===== config.mk =====
export PLATFORM = asap7
export DESIGN_NAME = mem_arbiter
export DESIGN_NICKNAME = d
export VERILOG_FILES = /design/src/rtl/mem_arbiter.sv
export SDC_FILE = /design/constraint.sdc
export NUM_CORES = 1
export LEC_CHECK = 0
export BUFFER_PORTS_ARGS = -buffer_cell BUFx2_ASAP7_75t_R
export CORE_AREA = 0.5 0.5 10.3 10.5
export CORNER = TC
export CTS_CLUSTER_DIAMETER = 50
export DETAILED_ROUTE_END_ITERATION = 16
export DIE_AREA = 0 0 10.8 11
export HOLD_SLACK_MARGIN = 10.0
export PLACE_DENSITY = 0.74
export RECOVER_POWER = 25
export SYNTH_ARGS = -nofsm -noshare
export SYNTH_HDL_FRONTEND = slang
export SYNTH_SLANG_ARGS = --single-unit

===== constraint.sdc =====
# times in ps, capacitances in fF
create_clock -name clk_i -period 260 [get_ports clk_i]
set_input_delay 39 -clock clk_i [delete_from_list [all_inputs] [get_ports clk_i]]
set_output_delay 39 -clock clk_i [all_outputs]
set_load 3 [all_outputs]

===== src/rtl/mem_arbiter.sv =====
// Two-requester (fetch I, load/store D) arbiter onto one in-order memory port.
// Define MEM_ARBITER_RR_EN for round-robin grant; default is fixed D-over-I priority.
module mem_arbiter #(
    parameter int unsigned Xlen           = 32,
    parameter int unsigned MaskBits       = Xlen / 8,
    parameter int unsigned MaxOutstanding = 2
) (
    input  logic                clk_i,
    input  logic                rst_i,

    input  logic                i_valid_i,
    output logic                i_ready_o,
    input  logic [Xlen-1:0]     i_addr_i,
    input  logic [Xlen-1:0]     i_wdata_i,
    input  logic [MaskBits-1:0] i_wmask_i,
    output logic [Xlen-1:0]     i_rdata_o,
    output logic                i_rvalid_o,

    input  logic                d_valid_i,
    output logic                d_ready_o,
    input  logic [Xlen-1:0]     d_addr_i,
    input  logic [Xlen-1:0]     d_wdata_i,
    input  logic [MaskBits-1:0] d_wmask_i,
    output logic [Xlen-1:0]     d_rdata_o,
    output logic                d_rvalid_o,

    input  logic                mem_ready_i,
    output logic                mem_valid_o,
    output logic [Xlen-1:0]     mem_addr_o,
    output logic [Xlen-1:0]     mem_wdata_o,
    output logic [MaskBits-1:0] mem_wmask_o,
    input  logic [Xlen-1:0]     mem_rdata_i,
    input  logic                mem_rvalid_i
);

    localparam int unsigned PtrW = (MaxOutstanding > 1) ? $clog2(MaxOutstanding) : 1;
    localparam int unsigned CntW = $clog2(MaxOutstanding + 1);

    typedef enum logic [1:0] {
        ARB_FREE,
        ARB_HOLD_I,
        ARB_HOLD_D
    } arb_state_e;

    typedef enum logic {
        OWN_I = 1'b0,
        OWN_D = 1'b1
    } owner_e;

    arb_state_e      r_state;
    arb_state_e      w_state_nxt;
    owner_e          r_last;
    owner_e          w_gnt;
    owner_e          r_fifo [MaxOutstanding];
    logic [PtrW-1:0] r_wptr;
    logic [PtrW-1:0] r_rptr;
    logic [CntW-1:0] r_count;
    logic            w_full;
    logic            w_empty;
    logic            w_gnt_valid;
    logic            w_accept;
    logic            w_pop;

    function automatic logic [PtrW-1:0] ptr_inc(input logic [PtrW-1:0] p);
        return (p == PtrW'(MaxOutstanding - 1)) ? '0 : p + PtrW'(1);
    endfunction

    // Fullness comes from the registered count only; a same-cycle pop does not free a slot.
    assign w_full  = (r_count == CntW'(MaxOutstanding));
    assign w_empty = (r_count == '0);

    assign i_rdata_o = mem_rdata_i;
    assign d_rdata_o = mem_rdata_i;

    always_ff @(posedge clk_i or posedge rst_i) begin
        if (rst_i) begin
            r_state <= ARB_FREE;
        end else begin
            r_state <= w_state_nxt;
        end
    end

    always_comb begin
        w_gnt       = OWN_I;
        w_gnt_valid = 1'b0;
        w_accept    = 1'b0;
        w_state_nxt = r_state;
        mem_valid_o = 1'b0;
        i_ready_o   = 1'b0;
        d_ready_o   = 1'b0;
        mem_addr_o  = i_addr_i;
        mem_wdata_o = i_wdata_i;
        mem_wmask_o = i_wmask_i;

        case (r_state)
            ARB_HOLD_I: w_gnt = OWN_I;
            ARB_HOLD_D: w_gnt = OWN_D;
            default: begin
`ifdef MEM_ARBITER_RR_EN
                if (d_valid_i && i_valid_i) begin
                    w_gnt = (r_last == OWN_D) ? OWN_I : OWN_D;
                end else if (d_valid_i) begin
                    w_gnt = OWN_D;
                end
`else
                if (d_valid_i) begin
                    w_gnt = OWN_D;
                end
`endif
            end
        endcase

        if (w_gnt == OWN_D) begin
            w_gnt_valid = d_valid_i;
            mem_addr_o  = d_addr_i;
            mem_wdata_o = d_wdata_i;
            mem_wmask_o = d_wmask_i;
        end else begin
            w_gnt_valid = i_valid_i;
        end

        if (!rst_i && !w_full) begin
            mem_valid_o = w_gnt_valid;
            i_ready_o   = (w_gnt == OWN_I) && mem_ready_i;
            d_ready_o   = (w_gnt == OWN_D) && mem_ready_i;
        end

        w_accept = mem_valid_o && mem_ready_i;

        // A held grant is also released if its owner withdraws, so the other side cannot deadlock.
        case (r_state)
            ARB_FREE: begin
                if (mem_valid_o && !mem_ready_i) begin
                    w_state_nxt = (w_gnt == OWN_D) ? ARB_HOLD_D : ARB_HOLD_I;
                end
            end
            ARB_HOLD_I: begin
                if (w_accept || !i_valid_i) begin
                    w_state_nxt = ARB_FREE;
                end
            end
            ARB_HOLD_D: begin
                if (w_accept || !d_valid_i) begin
                    w_state_nxt = ARB_FREE;
                end
            end
            default: w_state_nxt = ARB_FREE;
        endcase
    end

    always_comb begin
        w_pop      = mem_rvalid_i && !w_empty && !rst_i;
        i_rvalid_o = w_pop && (r_fifo[r_rptr] == OWN_I);
        d_rvalid_o = w_pop && (r_fifo[r_rptr] == OWN_D);
    end

    always_ff @(posedge clk_i or posedge rst_i) begin
        if (rst_i) begin
            r_wptr  <= '0;
            r_rptr  <= '0;
            r_count <= '0;
            r_last  <= OWN_I;
            for (int unsigned k = 0; k < MaxOutstanding; k++) begin
                r_fifo[k] <= OWN_I;
            end
        end else begin
            if (w_accept) begin
                r_fifo[r_wptr] <= w_gnt;
                r_wptr         <= ptr_inc(r_wptr);
                r_last         <= w_gnt;
            end
            if (w_pop) begin
                r_rptr <= ptr_inc(r_rptr);
            end
            unique case ({w_accept, w_pop})
                2'b10:   r_count <= r_count + CntW'(1);
                2'b01:   r_count <= r_count - CntW'(1);
                default: ;
            endcase
        end
    end

    spurious_rsp_dropped: assert property (@(posedge clk_i) disable iff (rst_i)
        !(mem_rvalid_i && w_empty))
        else $warning("mem_arbiter: response with no outstanding request dropped");

endmodule


==> flow_summary_export.csv, run 1 <==
group,metric,value,unit
pwr,ir_worst_vdd,2.77,mV
clocking,cts-htree-levels,1,
timing,drv_slew,0,
timing,max_freq,3280,MHz
clocking,clkSinkCount,8,
route,dr_wl_m4,141,microns
timing,layout_setup_ws,-44.6,ps
place,dp_worst_setup_slack,-4.15,ps
critical_path,path_max_fanout,16,
status,violations,"setup timing",
layout,finalInstanceArea,44.7,sq um
yosys,synth_area_leaders,"AND2x2 25%, AO21x1 25%, BUFx2 23%, DFFASRHQNx1 12%, OA211x2 2.8%",
critical_path,cp.arrival,266,ps
place,place_congestion,0.556,
route,routed_wl,984,microns
layout,synthToLayoutAreaGrowth,78.2,%
status,outcome,"complete, but fails checks",
pwr,p_clk_frac,0.047,
die,ios,311,
critical_path,cp.depth,7,
yosys,synth_top_cell_area_share,0.251,
yosys,yosysSeqAreaShare,0.121,
critical_path,critPathBufInv,4,
die,core,94.5,sq um
yosys,yosysTopAreaCell,"AND2x2",
die,fp-row-count,36,
clocking,clk_path_buf_depth,2,
pwr,p_sw,0.000201,W
timing,final-hold-violation-count,0,
global_routing,grt_overflow_total,0,
timing,tightest_slew,48.5,ps
pwr,powerDensity,11500,mW/mm^2
critical_path,slowest_delay,63,ps
layout,layout_commonest_cell,"BUFx2",
layout,diodes,0,
die,fp.dieH,11,microns
timing,fin_crit,305,ps
timing,fin_setup_tns,-2770,ps
global_routing,grt_max_degree,37,
timing,fin_crit_sh,1.17,
route,vias,3181,
yosys,syn-cell-area,25.1,sq um
critical_path,slowest_stage,"DFFASRHQNx1",
yosys,synth_area_per_cell,0.0936,sq um
critical_path,critPathLaunchType,"register",
critical_path,crit_family,"buffers and inverters",
clocking,hold_buffers,0,
pwr,finalPower,0.000513,W
job,drv_cap,0,
timing,skew,2.22,ps
critical_path,critPathRequiredTime,221,ps
clocking,clkTransAtPathRegs,16,ps
pwr,power_switching_share,0.391,
critical_path,cp-end-kind,"output pin",
yosys,synth_cell_types,20,
route,ant_nets,0,
global_routing,track_usage,0.0884,
worst_hold_path,holdPathStages,2,
global_routing,first_global_vias,3023,
pwr,p_seq_frac,0.133,
die,start_util,0.266,
route,wl_per_cell,1.89,microns
critical_path,r2r_cells,6,
yosys,postSynthCellCount,268,
place,place_area,38.2,sq um
pwr,combPwrFrac,0.820,
die,dieArea,119,sq um
yosys,ys_seq_elements,8,
route,drc,0,
place,post-dp-hpwl,683,microns
route,drt_pass1_iterations,3,
worst_hold_path,hp-class,"primary input to register",
route,initialDrtViolationCount,64,
global_routing,grt_pass1_wl,1360,microns
clocking,cts_root_buffer,"BUFx2",
timing,setup_viol,72,
layout,layout_common_cells,"151 x BUFx2, 75 x BUFx3, 72 x AO21x1",
timing,slew_headroom,0.849,
route,wl_m3,401,microns
clocking,clk_latency,38,ps
die,die_w,10.8,microns
clocking,cts_buffers,3,
pwr,p_leak,42.5,nW
critical_path,critical_path_class,"register to output pin",
critical_path,crit_chain,"INVx2, MAJx3, BUFx6f, BUFx12f, AND2x2, AO21x1, BUFx3",
clocking,tritoncts,"done",
layout,final_layout_size_suffix_gt1_frac,0.770,
timing,rsz0062_at_grt,"true",
timing,whs,20.6,ps
place,port_buffers,214,
pwr,p_int,0.000312,W
route,via_per_inst,6.12,
yosys,synth_warnings,1,
route,wl_m2,332,microns
layout,num-nets-final,624,
-- per-stage QoR --
| step | std cells | utilization |
|---|---|---|
| final | 520 | 0.473 |
| after floorplan | 275 | - |
| after detailed placement | 490 | 0.404 |
| after global routing | 520 | 0.473 |
| after global placement | 490 | 0.404 |
| after CTS | 505 | 0.440 |
-- layer usage --
| layer | part of all wire | track usage | up-vias |
|---|---|---|---|
| M1 | - | - | 1167 |
| M4 | 0.14 | 0.0274 | 181 |
| M6 | 0.013 | 0.0150 | 2 |
| M5 | 0.097 | 0.0482 | 48 |
| M2 | 0.34 | 0.199 | 1470 |
| M3 | 0.41 | 0.154 | 313 |
| M7 | 0 | 0 | - |
-- kinds of logic after synthesis --
group | count (synthesis) | share of synthesized area
adders and majority gates | 2 | 0.0105
and+or+nand+nor | 83 | 0.290
DFF | 8 | 0.121
other | 1 | 0.00174
xor gates and xnor gates | 4 | 0.0256
AOI/OAI and AO/OA | 83 | 0.303
buffers and inverters | 87 | 0.249
-- cell usage after synthesis --
| library cell | count |
|---|---|
| INVx4 | 1 |
| XNOR2x2 | 4 |
| OA21x2 | 3 |
| TIEHIx1 | 1 |
| AND4x1 | 1 |
| DFFASRHQNx1 | 8 |
| AOI21x1 | 1 |
| AO21x1 | 72 |
| BUFx6f | 1 |
| BUFx2 | 78 |
| AND3x1 | 2 |
| INVx1 | 6 |
| INVx2 | 1 |
| OR2x2 | 2 |
| MAJx2 | 2 |
| AND2x2 | 72 |
| OA211x2 | 6 |
| NAND2x1 | 5 |
| AOI211x1 | 1 |
| OR3x1 | 1 |
-- power groups by stage --
stage                     Sequential, W  Combinational [W]   Clock, W
final                         0.0000680           0.000420  0.0000242
after CTS                     0.0000679           0.000382  0.0000241
after global placement        0.0000692           0.000326          0
after detailed placement      0.0000697           0.000329          0
after floorplan               0.0000680           0.000251          0
after global routing          0.0000688           0.000436  0.0000260
-- final cells by class --
class                           count  area (sq um)
Tap cell                           72          2.10
Sequential cell                     8          3.03
Tie cell                            8         0.350
Timing Repair Buffer              248          21.9
Multi-Input combinational cell    173          16.7
Inverter                            8         0.452
Clock buffer                        3         0.219
Fill cell                         493          49.8
-- worst paths after layout --
check | endpoint | slack, ps | from
worst max register to register | r_count[1] | -2 | r_state[0]
worst min register to register | r_fifo[0] | 70 | r_fifo[0]
max in group asynchronous | r_fifo[1] | 217 | rst_i
worst max-delay path | mem_addr_o[3] | -45 | r_state[1]
min in group asynchronous | r_state[1] | 26 | rst_i
worst min-delay path | r_state[0] | 21 | i_valid_i
-- sequential cells by signal (all words and copies together), names as in the netlist --
signal,flops
r_count,2
r_fifo,2
r_rptr,1
r_state,2
r_wptr,1
-- what timing repair did --
item                                    in CTS  in global routing
gates cloned                                 9                  7
endpoints found under the setup margin      72                 73
pin swaps                                    8                  4
gates resized for setup                     91                 40
setup buffers                                3                  8
Power figures use the tool's default switching activity.
==> run 2: changes to the inputs <==
RECOVER_POWER = default   (was 25)
TNS_END_PERCENT = 50   (was default)
==> run 2 against run 1 <==
  * The run still ends with setup timing unresolved
  * Die area stayed put
  * Design area is 0.59% higher
  * Fmax about the same
  * Combinational power up 1%
  * Sequential share of layout area about the same
  * Via count down 0.85%
  * Critical path depth is the same
  * Setup slack lost 0.059 ps
  * Register-to-register slack about the same
  * Critical endpoint unchanged
  * Largest cell class unchanged
==> flow_summary_export.csv, run 2 (same netlist as run 1, synthesis figures left out) <==
group,metric,value,unit
critical_path,path_max_fanout,16,
critical_path,r2r-start,"r_state[0]",
timing,skew,1.73,ps
route,ant_nets,0,
job,drv_cap,0,
worst_hold_path,hp-class,"primary input to register",
critical_path,cp-end-kind,"output pin",
pwr,p_int,0.000315,W
pwr,p_seq_frac,0.133,
clocking,cts_buffers,3,
global_routing,grt_max_degree,37,
place,place_congestion,0.556,
timing,rsz0062_at_grt,"true",
worst_hold_path,holdPathStages,2,
global_routing,track_usage,0.0882,
pwr,p_sw,0.000203,W
place,dp_worst_setup_slack,-4.15,ps
die,fp.dieH,11,microns
timing,fin_crit,305,ps
timing,layout_setup_ws,-44.6,ps
layout,reg_top3,"r_count x2, r_fifo x2, r_state x2",
timing,drv_slew,0,
route,drt_pass1_iterations,2,
timing,slew_headroom,0.854,
critical_path,critPathLaunchType,"register",
layout,synthToLayoutAreaGrowth,79.2,%
layout,final_layout_size_suffix_gt1_frac,0.769,
die,dieArea,119,sq um
layout,diodes,0,
pwr,p_leak,43.1,nW
pwr,power_switching_share,0.392,
pwr,p_clk_frac,0.048,
critical_path,crit_start,"r_state[1]",
die,core,94.5,sq um
global_routing,grt_pass1_wl,1360,microns
clocking,tritoncts,"done",
critical_path,critPathRequiredTime,221,ps
critical_path,reg2reg_slack,-3,ps
layout,layout_common_cells,"149 x BUFx2, 74 x BUFx3, 72 x AO21x1",
global_routing,first_global_vias,3022,
critical_path,crit_end,"mem_addr_o[3]",
critical_path,r2r_cells,6,
layout,num-nets-final,622,
route,via_per_inst,6.09,
critical_path,critical_path_class,"register to output pin",
route,initialDrtViolationCount,41,
clocking,cts_root_buffer,"BUFx2",
die,die_w,10.8,microns
place,post-dp-hpwl,683,microns
timing,setup_viol,72,
die,fp-row-count,36,
pwr,combPwrFrac,0.820,
clocking,clkTransAtPathRegs,16,ps
status,violations,"setup timing",
timing,fin_crit_sh,1.17,
critical_path,r2r_end,"r_count[1]",
pwr,powerDensity,11500,mW/mm^2
route,vias,3154,
route,wl_per_cell,1.91,microns
timing,final-hold-violation-count,0,
place,port_buffers,214,
route,drc,0,
layout,layout_commonest_cell,"BUFx2",
clocking,cts-htree-levels,1,
route,routed_wl,989,microns
clocking,clk_latency,37,ps
global_routing,grt_overflow_total,0,
critical_path,cp.arrival,266,ps
clocking,clk_path_buf_depth,2,
pwr,ir_worst_vdd,2.79,mV
timing,max_freq,3280,MHz
die,start_util,0.266,
layout,nFillCells,495,
timing,fin_setup_tns,-2764,ps
timing,whs,20.4,ps
timing,tightest_slew,46.8,ps
status,outcome,"complete, but fails checks",
clocking,clkSinkCount,8,
die,ios,311,
run 2: cell count changes in the layout (fill, tap and decap cells not counted), sizes merged:
cell	delta
BUF	-2
run 2: how the worst min path moves through the flow:
stage,from,to
after floorplan,rst_i,r_count[0]
after global placement,i_valid_i,r_state[0]
after detailed placement,i_valid_i,r_state[0]
after CTS,i_valid_i,r_state[0]
after global routing,i_valid_i,r_state[0]
final,i_valid_i,r_state[0]
run 2: area by class of cell:
| cell class | count | area [sq um] | area share |
|---|---|---|---|
| repair buffers | 246 | 21.9 | 0.487 |
| well taps | 72 | 2.10 | 0.0467 |
| clock buffers | 3 | 0.219 | 0.00486 |
| multi-input cells | 173 | 16.9 | 0.376 |
| flip-flops and latches | 8 | 3.03 | 0.0674 |
| inverters | 8 | 0.452 | 0.0101 |
| tie cells | 8 | 0.350 | 0.00778 |
run 2: worst max-delay path, cell delays in order (launching register included):
cell,delay (ps)
DFFASRHQNx1,63
INVx2,12
MAJx3,40
BUFx6f,23
BUFx12f,20
AND2x2,21
AO21x1,23
BUFx3,22
run 2: timing repair:
item,CTS,global route
setup buffers,2,7
gates resized for setup,93,45
hold buffers,0,0
pin swaps,10,2
cloned,9,7
setup endpoints to repair,72,73
run 2: per-layer routing:
layer	global-route usage	wire length, microns	vias up
M2	0.198	333	1457
M4	0.0274	138	181
M7	0	0	-
M5	0.0482	96	47
M1	-	-	1163
M6	0.0150	13	0
M3	0.154	407	306
run 2: power groups by stage:
stage / Combinational, W / Sequential (W) / Clock, W
floorplan: 0.000251 / 0.0000680 / 0
global placement: 0.000326 / 0.0000692 / 0
detailed placement: 0.000329 / 0.0000697 / 0
CTS: 0.000381 / 0.0000687 / 0.0000241
global route: 0.000440 / 0.0000697 / 0.0000260
finish: 0.000424 / 0.0000687 / 0.0000246
run 2: stage by stage:
| stage | total power, W | utilization | cell area (sq um) | std cells |
|---|---|---|---|---|
| 2_1_floorplan | 0.000319 | - | 25.4 | 275 |
| 3_3_place_gp | 0.000396 | 0.404 | 38.2 | 490 |
| 3_5_place_dp | 0.000398 | 0.404 | 38.2 | 490 |
| 4_1_cts | 0.000474 | 0.439 | 41.5 | 504 |
| 5_1_grt | 0.000535 | 0.476 | 45.0 | 518 |
| 6_report | 0.000518 | 0.476 | 45.0 | 518 |
